<file path="src/rtl/wishbone_master_if.sv">
// Wishbone B4 pipelined bus signals between the master and its responder.
// Signal names follow the master's point of view (_o driven by the master).
interface wishbone_master_if;
  logic        cyc_o;
  logic        stb_o;
  logic        we_o;
  logic [31:0] adr_o;
  logic [3:0]  sel_o;
  logic [31:0] dat_o;
  logic [31:0] dat_i;
  logic        stall_i;
  logic        ack_i;
  logic        err_i;
  logic        rty_i;

  modport master (
    output cyc_o, stb_o, we_o, adr_o, sel_o, dat_o,
    input  dat_i, stall_i, ack_i, err_i, rty_i
  );

  modport slave (
    input  cyc_o, stb_o, we_o, adr_o, sel_o, dat_o,
    output dat_i, stall_i, ack_i, err_i, rty_i
  );
endinterface

</file>
<file path="src/rtl/wishbone_master.sv">
// Single-outstanding Wishbone B4 pipelined master. Accepts one core request
// at a time, runs the bus cycle with stall/ack/err/rty handling, bounded
// retries and a timeout, and returns exactly one response pulse per request.
module wishbone_master #(
  parameter int TIMEOUT_CYCLES = 256,
  parameter int MAX_RETRIES    = 3
) (
  input  logic        clk_i,
  input  logic        rst_i,
  input  logic        req_valid_i,
  output logic        req_ready_o,
  input  logic [31:0] req_adr_i,
  input  logic        req_we_i,
  input  logic [3:0]  req_sel_i,
  input  logic [31:0] req_dat_i,
  output logic        rsp_valid_o,
  output logic [31:0] rsp_dat_o,
  output logic        rsp_err_o,
  output logic        rsp_timeout_o,
  wishbone_master_if.master wb
);

  // Counter widths leave headroom so the final increment never wraps.
  localparam int TW = $clog2(TIMEOUT_CYCLES) + 1;
  localparam int RW = $clog2(MAX_RETRIES + 1) + 1;

  typedef enum logic [1:0] {IDLE, REQUEST, WAIT, BACKOFF} state_t;

  state_t        state, state_nxt;
  logic [TW-1:0] tmo_cnt;
  logic [RW-1:0] rty_cnt;
  logic          accept_req;
  logic          term_seen;
  logic          tmo_hit;
  logic          retry;
  logic          fin;
  logic          fin_err;
  logic          fin_tmo;
  logic          capture;

  // Next-state, termination decoding and bus/handshake outputs.
  always_comb begin
    state_nxt   = state;
    accept_req  = 1'b0;
    term_seen   = 1'b0;
    tmo_hit     = (tmo_cnt == TW'(TIMEOUT_CYCLES - 1));
    retry       = 1'b0;
    fin         = 1'b0;
    fin_err     = 1'b0;
    fin_tmo     = 1'b0;
    capture     = 1'b0;
    req_ready_o = 1'b0;
    wb.cyc_o    = 1'b0;
    wb.stb_o    = 1'b0;
    case (state)
      IDLE: begin
        req_ready_o = 1'b1;
        if (req_valid_i) begin
          accept_req = 1'b1;
          state_nxt  = REQUEST;
        end
      end
      REQUEST, WAIT: begin
        wb.cyc_o = 1'b1;
        wb.stb_o = (state == REQUEST);
        // A termination only belongs to this master once its strobe was taken.
        if (state == WAIT || !wb.stall_i)
          term_seen = wb.err_i | wb.rty_i | wb.ack_i;
        if (term_seen) begin
          if (wb.err_i) begin
            fin     = 1'b1;
            fin_err = 1'b1;
          end else if (wb.rty_i) begin
            if (rty_cnt < RW'(MAX_RETRIES)) begin
              retry     = 1'b1;
              state_nxt = BACKOFF;
            end else begin
              fin     = 1'b1;
              fin_err = 1'b1;
            end
          end else begin
            fin     = 1'b1;
            capture = !wb.we_o;
          end
        end else if (tmo_hit) begin
          fin     = 1'b1;
          fin_err = 1'b1;
          fin_tmo = 1'b1;
        end else if (state == REQUEST && !wb.stall_i) begin
          state_nxt = WAIT;
        end
        if (fin)
          state_nxt = IDLE;
      end
      BACKOFF: state_nxt = REQUEST;
      default: state_nxt = IDLE;
    endcase
  end

  // State register.
  always_ff @(posedge clk_i) begin
    if (rst_i)
      state <= IDLE;
    else
      state <= state_nxt;
  end

  // Timeout and retry counters; the timeout restarts for every strobe issue.
  always_ff @(posedge clk_i) begin
    if (rst_i) begin
      tmo_cnt <= '0;
      rty_cnt <= '0;
    end else if (accept_req) begin
      tmo_cnt <= '0;
      rty_cnt <= '0;
    end else if (retry) begin
      tmo_cnt <= '0;
      rty_cnt <= rty_cnt + RW'(1);
    end else if (wb.cyc_o) begin
      tmo_cnt <= tmo_cnt + TW'(1);
    end
  end

  // Request fields latched once and held for the whole transaction, retries included.
  always_ff @(posedge clk_i) begin
    if (rst_i) begin
      wb.adr_o <= '0;
      wb.we_o  <= 1'b0;
      wb.sel_o <= '0;
      wb.dat_o <= '0;
    end else if (accept_req) begin
      wb.adr_o <= req_adr_i;
      wb.we_o  <= req_we_i;
      wb.sel_o <= req_sel_i;
      wb.dat_o <= req_dat_i;
    end
  end

  // Response pulse; read data only updates on a successful read.
  always_ff @(posedge clk_i) begin
    if (rst_i) begin
      rsp_valid_o   <= 1'b0;
      rsp_err_o     <= 1'b0;
      rsp_timeout_o <= 1'b0;
      rsp_dat_o     <= '0;
    end else begin
      rsp_valid_o   <= fin;
      rsp_err_o     <= fin_err;
      rsp_timeout_o <= fin_tmo;
      if (capture)
        rsp_dat_o <= wb.dat_i;
    end
  end

endmodule

</file>
<file path="src/flat_wrapper.sv">
// flat-port wrapper written by rule: the top's interface ports become plain ports
module wishbone_master_flat 
#(
  parameter int TIMEOUT_CYCLES = 256,
  parameter int MAX_RETRIES    = 3
)
  (clk_i, rst_i, req_valid_i, req_ready_o, req_adr_i, req_we_i, req_sel_i, req_dat_i, rsp_valid_o, rsp_dat_o, rsp_err_o, rsp_timeout_o, wb_cyc_o, wb_stb_o, wb_we_o, wb_adr_o, wb_sel_o, wb_dat_o, wb_dat_i, wb_stall_i, wb_ack_i, wb_err_i, wb_rty_i);
  wishbone_master_if wb_i ();
  input  logic clk_i;
  input  logic rst_i;
  input  logic req_valid_i;
  output logic req_ready_o;
  input  logic [31:0] req_adr_i;
  input  logic req_we_i;
  input  logic [3:0] req_sel_i;
  input  logic [31:0] req_dat_i;
  output logic rsp_valid_o;
  output logic [31:0] rsp_dat_o;
  output logic rsp_err_o;
  output logic rsp_timeout_o;
  output wire logic [$bits(wb_i.cyc_o)-1:0] wb_cyc_o;
  output wire logic [$bits(wb_i.stb_o)-1:0] wb_stb_o;
  output wire logic [$bits(wb_i.we_o)-1:0] wb_we_o;
  output wire logic [$bits(wb_i.adr_o)-1:0] wb_adr_o;
  output wire logic [$bits(wb_i.sel_o)-1:0] wb_sel_o;
  output wire logic [$bits(wb_i.dat_o)-1:0] wb_dat_o;
  input wire logic [$bits(wb_i.dat_i)-1:0] wb_dat_i;
  input wire logic [$bits(wb_i.stall_i)-1:0] wb_stall_i;
  input wire logic [$bits(wb_i.ack_i)-1:0] wb_ack_i;
  input wire logic [$bits(wb_i.err_i)-1:0] wb_err_i;
  input wire logic [$bits(wb_i.rty_i)-1:0] wb_rty_i;
  assign wb_cyc_o = wb_i.cyc_o;
  assign wb_stb_o = wb_i.stb_o;
  assign wb_we_o = wb_i.we_o;
  assign wb_adr_o = wb_i.adr_o;
  assign wb_sel_o = wb_i.sel_o;
  assign wb_dat_o = wb_i.dat_o;
  assign wb_i.dat_i = wb_dat_i;
  assign wb_i.stall_i = wb_stall_i;
  assign wb_i.ack_i = wb_ack_i;
  assign wb_i.err_i = wb_err_i;
  assign wb_i.rty_i = wb_rty_i;
  wishbone_master #(.TIMEOUT_CYCLES(TIMEOUT_CYCLES), .MAX_RETRIES(MAX_RETRIES)) u_core (.clk_i(clk_i), .rst_i(rst_i), .req_valid_i(req_valid_i), .req_ready_o(req_ready_o), .req_adr_i(req_adr_i), .req_we_i(req_we_i), .req_sel_i(req_sel_i), .req_dat_i(req_dat_i), .rsp_valid_o(rsp_valid_o), .rsp_dat_o(rsp_dat_o), .rsp_err_o(rsp_err_o), .rsp_timeout_o(rsp_timeout_o), .wb(wb_i));
endmodule
</file>
<file path="config.mk">
export PLATFORM = ihp-sg13g2
export DESIGN_NAME = wishbone_master_flat
export DESIGN_NICKNAME = d
export VERILOG_FILES = /design/src/rtl/wishbone_master_if.sv /design/src/rtl/wishbone_master.sv /design/src/flat_wrapper.sv
export SDC_FILE = /design/constraint.sdc
export NUM_CORES = 1
export LEC_CHECK = 0
export BUFFER_PORTS_ARGS = -buffer_cell sg13g2_buf_2
export CAP_MARGIN = 20
export CELL_PAD_IN_SITES_DETAIL_PLACEMENT = 0
export CELL_PAD_IN_SITES_GLOBAL_PLACEMENT = 2
export CORE_ASPECT_RATIO = 0.75
export CORE_MARGIN = 20
export CORE_UTILIZATION = 32
export DETAILED_ROUTE_END_ITERATION = 8
export PLACE_DENSITY_LB_ADDON = 0.2
export SLEW_MARGIN = 10
export SYNTH_ARGS = -nofsm -noshare
export SYNTH_HDL_FRONTEND = slang
export SYNTH_SLANG_ARGS = --single-unit
</file>
<file path="constraint.sdc">
create_clock -name clk_i -period 1.36 [get_ports clk_i]
set_input_delay 0.204 -clock clk_i [delete_from_list [all_inputs] [get_ports clk_i]]
set_output_delay 0.204 -clock clk_i [all_outputs]
set_load 0.01 [all_outputs]
</file>
==> impl_results.md, run 1 <==
- Worst hold path class: primary input to flop
- DP Cell Count: around 900
- Fin crit period: about 1.2 ns
- Core Box Area: between 0.02 and 0.03 sq mm
- Routed Antenna Nets: 0
- Synth unique cells: 26
- DRC viols: 0
- Total CTS buffers: 49
- Detailed-route via count: 5102
- Share of cells above drive strength 1: between 20% and 30%
- Critical path class: flop to flop
- Routed wire length: ~26000 um
- Clock latency at the later pin of the worst-skew pair: around 0.37 ns
- Yosys warnings: 1
- Metal4 WL: 304 um
- Setup TNS: 0 ns
- Clock root cell: buf_8
- Final cell count without fillers: just over 1000
- Arrival @ worst endpoint: 1.48 ns
- Vias in the first global route: between 5000 and 6000
- Syn Area/Cell: roughly 17 sq um
- Fin. Hold Viols: 0
- Worst Tran Pin Value: 0.263 ns
- Pins over their fanout limit: 1
- Crit-path cells: xnor2_1 -> buf_1 -> or4_1 -> buf_4 -> buf_2 -> o21ai_1 -> a21oi_1
- Wl on Metal2: about 14000 um
- TritonRoute pass-1 iters: 4
- GPL Wtd Cong: approximately 0.58
- CTS sink cnt: between 100 and 150
- VDD IR max: 13900 uV
- Max_cap viols: 0
- CTS H-tree lvls: 5
- N_taps: 0
- Initial antenna violation count: 0
- GRT overflow: 0
- Max_slew headroom: between 80% and 90%
- Max Slew Vio Count: 0
- PwrDens: approximately 720 mW/mm^2
- Routed length per instance: about 25 um
- Die span in y: around 190 um
- Failing checks: max-fanout violations
- Clk_skew: between 0.005 and 0.006 ns
- Run status: complete, but fails checks
- Diode count: 0
- Iteration-0 DRC Markers: about 240
- Worst EP required: 1.60 ns
- Dpl hpwl: 20800 um
- Critical path's slowest cell: or4_1
- Layout Nets: around 1100
- # rows: 38
- IO buf count: 214
- Mapped Cells: 550
- CTS tree: built
- Post-Syn Area: between 0.009 and 0.01 sq mm
- Multi-input combinational cell area: about 0.0032 sq mm
- Fill cell count: ~1700
- Crit-path max FO: 8
- Final setup viols: 0
- CP startpoint kind: flop
- CP endpoint kind: flop
- Initial Utilization: between 30% and 40%
- Tcrit/Tclk final: about nine tenths
- Reg clk slew, reported paths: ~0.02 ns
- Vias/cell: 5.01
- Largest net degree at the start of global routing: 17
- Metal3 routed WL: roughly 11000 um
- Die area: ~0.045 sq mm
- Area growth syn-to-layout: 57.3%
- Bufs on Longest Clock Path: 3
- Boundary pin count: about 220
- GRT Util Overall: under 10%
- Static leakage: between 0.9 and 1 uW
- Fmax: 0.803 GHz
- Seq/Total Area, Yosys: approximately 60%
- Chip Width: between 200 and 250 um
- Synthesized flop and latch total: ~120
- Crit-path max cell delay: about 0.22 ns
- Area occupied by registers: between 0.005 and 0.006 sq mm
- RSZ-0062 raised after global routing: no
- First-pass GRT wire length: 39600 um
## cell families after synthesis
group,after synthesis,share of synthesized area [%]
flops,118,60.9
simple gates,221,18.7
compound gates,146,14.1
xor+xnor,9,1.38
other cells,1,0.0765
buf+inv,55,4.80
## worst max-delay path: cells and delay by family, from the launching register on
kind | cells | cell delay [ns]
xor+xnor | 1 | 0.13
simple gates | 1 | 0.22
flops | 1 | 0.21
buf+inv | 3 | 0.34
compound gates | 2 | 0.21
## placed cells by master (no fill, tap or decap), types with 2 or more instances in the layout
cell type        n
buf_2          224
nand2_1        142
dfrbpq_1       118
tiehi          118
a21oi_1        106
buf_1           55
dlygate4sd3_1   54
nand3_1         37
buf_8           37
o21ai_1         36
inv_1           17
buf_16          16
nor2_1          12
nor3_1           8
xnor2_1          7
nand2b_1         5
a21o_1           4
nor4_1           3
nand4_1          3
and2_1           2
or4_1            2
xor2_1           2
and3_1           2
buf_4            2
## report_power, final
part | internal (uW) | switching (uW)
Combinational | 399 | 463
Clock | 3500 | 1380
Sequential | 4930 | 66.1
Total | 8830 | 1910
## metrics by stage
stage	hold slack (ns)	utilization, %	total power (uW)	area (sq um)	setup WS (ns)
2_1_floorplan	0.258	-	5380	10300	0.210
3_3_place_gp	0.270	43.7	5780	12400	0.191
3_5_place_dp	0.271	43.7	5800	12400	0.118
4_1_cts	0.000194	52.1	10800	14800	0.0394
5_1_grt	0.000314	52.4	11100	14900	0.00337
6_report	0.0139	52.4	10700	14900	0.115
## metal layers
metal	up-vias	global-route usage (%)	share of wire, %
Metal5	-	0	0
Metal4	0	0.0580	1.2
Metal3	52	12.3	43
Metal2	2285	19.1	56
Metal1	2765	-	-
## state kept, by name (all words and copies together), names as in the netlist, 2 cells and up
signal / flops
u_core.rsp_dat_o: 32
u_core.wb.adr_o: 32
u_core.wb.dat_o: 32
u_core.tmo_cnt: 9
u_core.wb.sel_o: 4
u_core.rty_cnt: 3
u_core.state: 2
## cells in the mapped netlist
cell	number	share of area, %
or3_1	1	0.13
tiehi	1	0.076
dfrbpq_1	118	61
and4_1	1	0.15
a21o_1	4	0.54
nand4_1	3	0.34
buf_2	3	0.29
nand2b_1	5	0.48
buf_1	40	3.1
xnor2_1	7	1.1
nor4_2	1	0.23
o21ai_1	36	3.4
nor2b_1	1	0.096
and2_1	2	0.19
inv_1	8	0.46
nor2_1	12	0.92
nor3_1	8	0.76
buf_8	4	0.99
xor2_1	2	0.31
a21oi_1	106	10
nand2_1	142	11
nor4_1	3	0.34
nand3_1	37	3.5
and3_1	2	0.27
or4_1	2	0.31
or2_1	1	0.096
## final timing paths
kind,from,end,slack [ns],cells past startpoint
max,u_core.state[1]$_SDFFE_PP0P_,u_core.rsp_dat_o[2]$_SDFFE_PP0P_,0.12,7
min,req_adr_i[11],u_core.wb.adr_o[11]$_SDFFE_PP0P_,0.01,3
max reg2reg,u_core.state[1]$_SDFFE_PP0P_,u_core.rsp_dat_o[2]$_SDFFE_PP0P_,0.12,7
min reg2reg,u_core.rty_cnt[2]$_SDFFE_PP0P_,u_core.rty_cnt[2]$_SDFFE_PP0P_,0.27,1
## final cells by class
class	instances	share of cell area, %
clock buffers	49	10.1
clock inverters	10	0.365
inverters	8	0.304
multi-input cells	376	21.8
flip-flops and latches	118	38.7
tie cells	118	5.74
repair buffers	339	23.0
## what timing repair did
item | 4_1_cts | 5_1_grt
setup buffers | 1 | 2
hold buffers | 51 | 3
endpoints found under the setup margin | 1 | 5
hold endpoints to repair | 51 | 3
pin swaps | 1 | 1
resized for setup | 1 | 3
(Power assumes the default switching activity.)
==> run 2: changes to the inputs <==
ABC_AREA = 1   (was unset)
CORE_UTILIZATION = 31   (was 32)
==> run 2 against run 1 <==
Compared with the run above: utilization shrank 4.0 points; register-to-register slack is essentially flat; clock power is essentially flat; first-iteration DRC count shrank 50%; clock skew grew 0.0017 ns; sequential share of layout area grew 3.0 points; cell count shrank 4.2%; wire length shrank 7.8%; the flow still finishes with violations (max-fanout violations); sequential power grew 6.8%; largest power group unchanged; sequential cell count is the same; area after synthesis shrank 2.5%; highest routed layer unchanged.
==> impl_results.md, run 2 <==
- Fin crit period: 1.23 ns (-0.0141 ns)
- Post-synth top area share: 62.5% (+1.6 points)
- Critical path class: flop to flop
- Failing checks: max-fanout violations
- Crit-path cells: nand2_2 -> nor2b_2 -> inv_4 -> nand4_1 -> buf_4 -> buf_4 -> buf_1 -> o21ai_1 -> a21oi_1
- CTS tree: built
- Vias/cell: 4.78 (-4.6%)
- Most frequent cell after synthesis: dfrbpq_1
- Bufs on Longest Clock Path: 3 (unchanged)
- Fmax: 0.813 GHz (+1.1%)
- Reg clk slew, reported paths: 0.02 ns (about the same)
- Number of setup buffers added after CTS: 0 (-1)
- Synth top cells by count: dfrbpq_1 (118), inv_1 (117), a21oi_1 (107), o21ai_1 (103), buf_1 (25)
- Share of cells above drive strength 1: 29.1% (+1.5 points)
- Yosys top cell by area: dfrbpq_1
- Mapped Cells: 552 (+0.36%)
- P_sw: 2220 uW (+16%)
- Flop pwr share: 46.7% (+0.2 points)
- CTS sink cnt: 118 (unchanged)
- Die span in y: 190 um (+0.26%)
- Vias in the first global route: 4943 (-11%)
- DRC viols: 0 (unchanged)
- TritonRoute pass-1 iters: 4 (unchanged)
- Arrival @ worst endpoint: 1.48 ns (about the same)
- Commonest cells after routing, fill and taps aside: buf_2 (221), inv_1 (127), dfrbpq_1 (118), tiehi (118), a21oi_1 (107)
- RR Endpoint: u_core.rsp_dat_o[27]$_SDFFE_PP0P_
- Chip Width: 240 um (+0.27%)
- GRT overflow: 0 (unchanged)
- Wl on Metal2: 13200 um (-8.4%)
- Post-CTS sizing: 0 (-1)
- Grt Metal4 use: 0% (-0.058 points)
- First-pass GRT wire length: 34900 um (-12%)
- Yosys warnings: 1 (unchanged)
- Initial Utilization: 32.3% (-0.98 points)
- # rows: 38 (unchanged)
- Pins over their fanout limit: 1 (unchanged)
- Crit-path max cell delay: 0.24 ns (+0.02 ns)
- CTS H-tree lvls: 5 (unchanged)
- CP Capture Point: u_core.rsp_dat_o[27]$_SDFFE_PP0P_
- N_taps: 0 (unchanged)
- Most used routing layer: Metal2
- Critical Path Start: u_core.state[1]$_SDFFE_PP0P_
- Critical path's slowest cell: dfrbpq_1
- Crit-path max FO: 8 (unchanged)
- Grt Metal3 use: 11.4% (-0.92 points)
- Seq/Total Area, Yosys: 62.5% (+1.6 points)
- Max_slew headroom: 92.4% (+2.9 points)
- Layout Nets: 1075 (-3.8%)
- Reg2reg start: u_core.state[1]$_SDFFE_PP0P_
- Metal4 WL: 86 um (-72%)
- Worst reg-to-reg path cell count: 9 (+2)
- Most common cell after layout, fill and taps aside: buf_2
- Synthesized flop and latch total: 118 (unchanged)
- Biggest registers after layout: u_core.rsp_dat_o: 32 flops, u_core.wb.adr_o: 32 flops, u_core.wb.dat_o: 32 flops
- Sw Ratio: 19.4% (+1.6 points)
- Initial antenna violation count: 0 (unchanged)
- Worst Tran Pin Value: 0.189 ns (-0.0736 ns)
- IO buf count: 214 (unchanged)
- Final core occ: 48.4% (-4.0 points)
- Clock latency at the later pin of the worst-skew pair: 0.37 ns (about the same)
- Int Pwr: 9210 uW (+4.3%)
- Fill cell count: 1729 (+4.6%)
- Clk_skew: 0.00700 ns (+0.00170 ns)
- Worst hold path class: primary input to flop
- Post-Syn Area: 0.00925 sq mm (-2.5%)
- Tcrit/Tclk final: 90.5% (-1.0 points)
- GRT Util Overall: 6.87% (-0.79 points)
- Tot Pwr: 11400 uW (+6.4%)
- VDD IR max: 12200 uV (-12%)
- Routed wire length: 23800 um (-7.8%)
- Max Slew Vio Count: 0 (unchanged)
- Run status: complete, but fails checks
- Static leakage: 1.01 uW (+6.0%)
- Clock power share: 42.8% (-2.7 points)
- Area growth syn-to-layout: 49.7%
- Largest net degree at the start of global routing: 17 (unchanged)
- Iteration-0 DRC Markers: 120 (-50%)
- CP endpoint kind: flop
- CTS Hold Bufs: 0 (-100%)
- Detailed-route via count: 4662 (-8.6%)
- Boundary pin count: 215 (unchanged)
- CP startpoint kind: flop
- Max_cap viols: 0 (unchanged)
- Area occupied by registers: 0.00578 sq mm (unchanged)
- Multi-input combinational cell area: 0.00251 sq mm (-23%)
- Fin. Hold Viols: 0 (unchanged)
- Synth top area cells: dfrbpq_1 (62%), a21oi_1 (10%), o21ai_1 (10%), inv_1 (6.9%), buf_1 (2.0%)
- Prevailing post-synth register cell: dfrbpq_1
- Syn Area/Cell: 16.8 sq um (-2.8%)
- GPL Wtd Cong: 0.566 (-2.8%)
- Routed length per instance: 24.4 um (-3.7%)
- RSZ-0062 raised after global routing: no
- Setup TNS: 0 ns (unchanged)
- Clock root cell: buf_8
- Total CTS buffers: 49 (unchanged)
- PwrDens: 825 mW/mm^2 (+15%)
- Routed Antenna Nets: 0 (unchanged)
- Metal2 usage: 16.7% (-2.4 points)
- Diode count: 0 (unchanged)
- Synth unique cells: 25 (-3.8%)
- Metal3 routed WL: 10500 um (-5.2%)
- Worst reg-to-reg setup slack: 0.13 ns (about the same)
- Crit path top cell by count: buf_4
- Final setup viols: 0 (unchanged)
- Combinational share of power: 10.6% (+2.6 points)
- Die area: 0.0454 sq mm (+0.54%)
- Core Box Area: 0.0286 sq mm (+0.48%)
- Dpl hpwl: 19400 um (-6.9%)
- Worst EP required: 1.60 ns (about the same)
- HP Start: req_adr_i[15]
[run 2: changes by cell type after synthesis, sizes merged, moves of 6 or more]
cell and change:
nand2 -122, inv +111, o21ai +67, nand3 -33, buf -14, nor2 +11
xnor2 -6
[run 2: critical path: cells and delay by family (launching register included)]
| kind | cells | cell delay, ns |
|---|---|---|
| AND/OR/NAND/NOR | 3 | 0.29 |
| AO/OA/AOI/OAI | 2 | 0.18 |
| buffers and inverters | 4 | 0.40 |
| flip-flops | 1 | 0.24 |
[run 2: worst min-delay path by stage]
stage	to	cells after the start	slack, ns
6_report	u_core.wb.adr_o[15]$_SDFFE_PP0P_	3	0.04
3_5_place_dp	u_core.rty_cnt[2]$_SDFFE_PP0P_	1	0.28
3_3_place_gp	u_core.wb.dat_o[4]$_SDFFE_PP0P_	2	0.27
2_1_floorplan	u_core.rty_cnt[2]$_SDFFE_PP0P_	1	0.26
4_1_cts	u_core.wb.adr_o[15]$_SDFFE_PP0P_	3	0.01
5_1_grt	u_core.wb.dat_o[1]$_SDFFE_PP0P_	3	0.01
[run 2: power by group through the flow]
stage / logic, uW / registers [uW] / clock network, uW
5_1_grt: 1350 / 5360 / 5170
2_1_floorplan: 507 / 5410 / 0
3_5_place_dp: 1210 / 5370 / 0
6_report: 1210 / 5330 / 4890
3_3_place_gp: 1200 / 5360 / 0
4_1_cts: 1220 / 5340 / 4970
[run 2: routing by layer]
layer / up-vias / share of wire [%]
Metal2: 2043 / 55
Metal3: 26 / 44
Metal4: 0 / 0.36
Metal1: 2593 / -
Metal5: - / 0
[run 2: per-stage QoR]
step                      cell area, sq um  hold WS, ns  setup WS, ns  cells
after CTS                            13800       0.0116        0.0683    973
after global placement               12300        0.274         0.129    914
final                                13900       0.0391         0.129    975
after floorplan                      10100        0.258         0.357    669
after global routing                 13900       0.0113        0.0343    975
after detailed placement             12300        0.276        0.0606    914
[run 2: final cells by class]
class | instances | share of cell area (%)
inverter | 119 | 4.73
sequential | 118 | 41.7
timing repair buffer | 280 | 18.0
clock buffer | 49 | 10.9
clock inverter | 10 | 0.393
tie | 118 | 6.18
multi-input combinational | 281 | 18.1
[run 2: logic make-up after synthesis]
group           after synthesis  synth area share (%)
other cells                   1                0.0784
simple gates                 70                  6.35
flops                       118                  62.5
compound gates              210                  20.6
buf+inv                     152                  10.4
xor+xnor                      1                 0.157
==> run 3: changes to the inputs <==
CORE_UTILIZATION = 27   (was 31)
MAX_ROUTING_LAYER = Metal4   (was unset)
==> run 3 against run 2 <==
Compared with the run above: the run still ends with max-fanout violations unresolved; via count up 1.1%; total power barely moved; register-to-register slack worse by 0.03 ns; maximum frequency shrank 2.6%; first-iteration DRC count up 34%; critical path depth is the same; critical path type unchanged; highest routed layer unchanged.
==> impl_results.md, run 3 (synthesized netlist as in run 2, its figures left out) <==
- # rows: 41 (+7.9%)
- Worst Tran Pin Value: 0.196 ns (+0.00659 ns)
- Tcrit/Tclk final: 92.9% (+2.4 points)
- Max_cap viols: 0 (unchanged)
- Run status: complete, but fails checks
- Final setup viols: 0 (unchanged)
- RSZ-0062 raised after global routing: no
- Die area: 0.0508 sq mm (+12%)
- Arrival @ worst endpoint: 1.50 ns (+0.02 ns)
- Metal4 WL: 81 um (-5.8%)
- Iteration-0 DRC Markers: 161 (+34%)
- Max Slew Vio Count: 0 (unchanged)
- TritonRoute pass-1 iters: 4 (unchanged)
- Vias/cell: 4.79 (+0.19%)
- Initial Utilization: 28.0% (-4.4 points)
- Pins over their fanout limit: 1 (unchanged)
- Diode count: 0 (unchanged)
- Failing checks: max-fanout violations
- CTS H-tree lvls: 5 (unchanged)
- Worst reg-to-reg setup slack: 0.1 ns (-0.03 ns)
- Worst hold path class: primary input to flop
- Clock root cell: buf_8
- Static leakage: 1.27 uW (+27%)
- Biggest registers after layout: u_core.rsp_dat_o: 32 flops, u_core.wb.adr_o: 32 flops, u_core.wb.dat_o: 32 flops
- Commonest cells after routing, fill and taps aside: buf_2 (216), inv_1 (127), dfrbpq_1 (118), tiehi (118), a21oi_1 (107)
- Routed Antenna Nets: 0 (unchanged)
- Reg2reg start: u_core.state[1]$_SDFFE_PP0P_
- DRC viols: 0 (unchanged)
- Final cell count without fillers: 984 (+0.92%)
- DP Cell Count: 912 (-0.22%)
- Critical path's slowest cell: dfrbpq_1
- Crit path top cell by count: buf_8
- First-pass GRT wire length: 36100 um (+3.4%)
- Fmax: 0.792 GHz (-2.6%)
- Clock latency at the later pin of the worst-skew pair: 0.37 ns (about the same)
- Largest net degree at the start of global routing: 17 (unchanged)
- Total CTS buffers: 49 (unchanged)
- CP endpoint kind: flop
- PwrDens: 815 mW/mm^2 (-1.3%)
- Critical path class: flop to flop
- GPL Wtd Cong: 0.697 (+23%)
- Worst EP required: 1.60 ns (about the same)
- DR top layer: Metal4
- Hold path depth: 3 (unchanged)
- IO buf count: 214 (unchanged)
- Crit-path max cell delay: 0.24 ns (about the same)
- Share of cells above drive strength 1: 28.4% (-0.77 points)
- CTS sink cnt: 118 (unchanged)
- Worst Hold Path EP: u_core.rsp_dat_o[17]$_SDFFE_PP0P_
- Worst reg-to-reg path cell count: 9 (unchanged)
- GRT Util Overall: 8.80% (+1.9 points)
- RR Endpoint: u_core.rsp_dat_o[24]$_SDFFE_PP0P_
- Layout Nets: 1084 (+0.84%)
- Fin crit period: 1.26 ns (+0.0324 ns)
- Tot Pwr: 11400 uW (about the same)
- Vias in the first global route: 5225 (+5.7%)
- Initial antenna violation count: 0 (unchanged)
- Final setup margin: 0.0969 ns (-0.0324 ns)
- Area growth syn-to-layout: 51.7%
- Routed wire length: 24200 um (+1.8%)
- Setup TNS: 0 ns (unchanged)
- CTS tree: built
- HP Start: wb_dat_i[17]
- Crit-path cells: nand2_2 -> nor2b_2 -> inv_4 -> nand4_1 -> buf_8 -> buf_8 -> buf_2 -> o21ai_1 -> a21oi_1
- Post-CTS sizing: 0 (unchanged)
- Clk_skew: 0.00572 ns (-0.00128 ns)
- Boundary pin count: 215 (unchanged)
- Crit-path max FO: 8 (unchanged)
- Detailed-route via count: 4714 (+1.1%)
- Most common cell after layout, fill and taps aside: buf_2
- Critical Path Start: u_core.state[1]$_SDFFE_PP0P_
- Pre-CTS setup slack: 0.106 ns (+0.0451 ns)
- Wl on Metal2: 13100 um (-0.46%)
- Dpl hpwl: 19800 um (+2.2%)
- VDD IR max: 11400 uV (-6.8%)
- GRT overflow: 0 (unchanged)
- Routed length per instance: 24.6 um (+0.87%)
- CP startpoint kind: flop
- N_taps: 0 (unchanged)
- Core Box Area: 0.0331 sq mm (+16%)
- Max_slew headroom: 92.2% (-0.26 points)
- Metal3 routed WL: 11000 um (+4.7%)
- Fin. Hold Viols: 0 (unchanged)
- Reg clk slew, reported paths: 0.02 ns (about the same)
- Bufs on Longest Clock Path: 3 (unchanged)
- Chip Width: 254 um (+6.0%)
- Die span in y: 200 um (+5.6%)
[run 3: layer usage]
layer / up-vias / track usage [%]
Metal2: 2075 / 14.9
Metal4: 0 / 0
Metal3: 20 / 10.9
Metal1: 2619 / -
Metal5: - / -
[run 3: power by group]
| part | internal, uW | switching, uW |
|---|---|---|
| registers | 5210 | 133 |
| clock network | 3500 | 1380 |
| logic | 513 | 703 |
[run 3: worst max path at each step]
stage,endpoint,slack (ns),cells after the start
final,u_core.rsp_dat_o[24]$_SDFFE_PP0P_,0.1,9
after global routing,u_core.rsp_dat_o[31]$_SDFFE_PP0P_,0.005,9
after CTS,wb_cyc_o,0.11,4
after detailed placement,u_core.rsp_dat_o[25]$_SDFFE_PP0P_,0.11,9
after global placement,u_core.rsp_dat_o[24]$_SDFFE_PP0P_,0.1,10
after floorplan,u_core.rsp_dat_o[10]$_SDFFE_PP0P_,0.36,9
[run 3: layout make-up]
class	count	area, sq um
clock inverters	10	54.4
multi-input cells	281	2510
clock buffers	49	1500
fillers	2098	19100
flip-flops and latches	118	5780
repair buffers	289	2680
inverters	119	655
tie cells	118	856
[run 3: per-stage QoR]
stage	instance area [sq um]	hold slack [ns]	util (%)
after floorplan	10100	0.258	-
after global placement	12300	0.275	37.0
after detailed placement	12300	0.277	37.0
after CTS	14000	0.00128	42.4
after global routing	14000	0.0144	42.4
final	14000	0.0470	42.4
[run 3: timing repair]
item                                    CTS  global route
setup buffers                             0             0
endpoints found under the hold margin    13             0
hold buffers                             13             0
endpoints found under the setup margin    0             0
[run 3: critical path, delay by kind of cell, from the launching register on]
family	cells	cell delay [ns]
simple gates	3	0.37
flops	1	0.24
compound gates	2	0.15
buf+inv	4	0.38
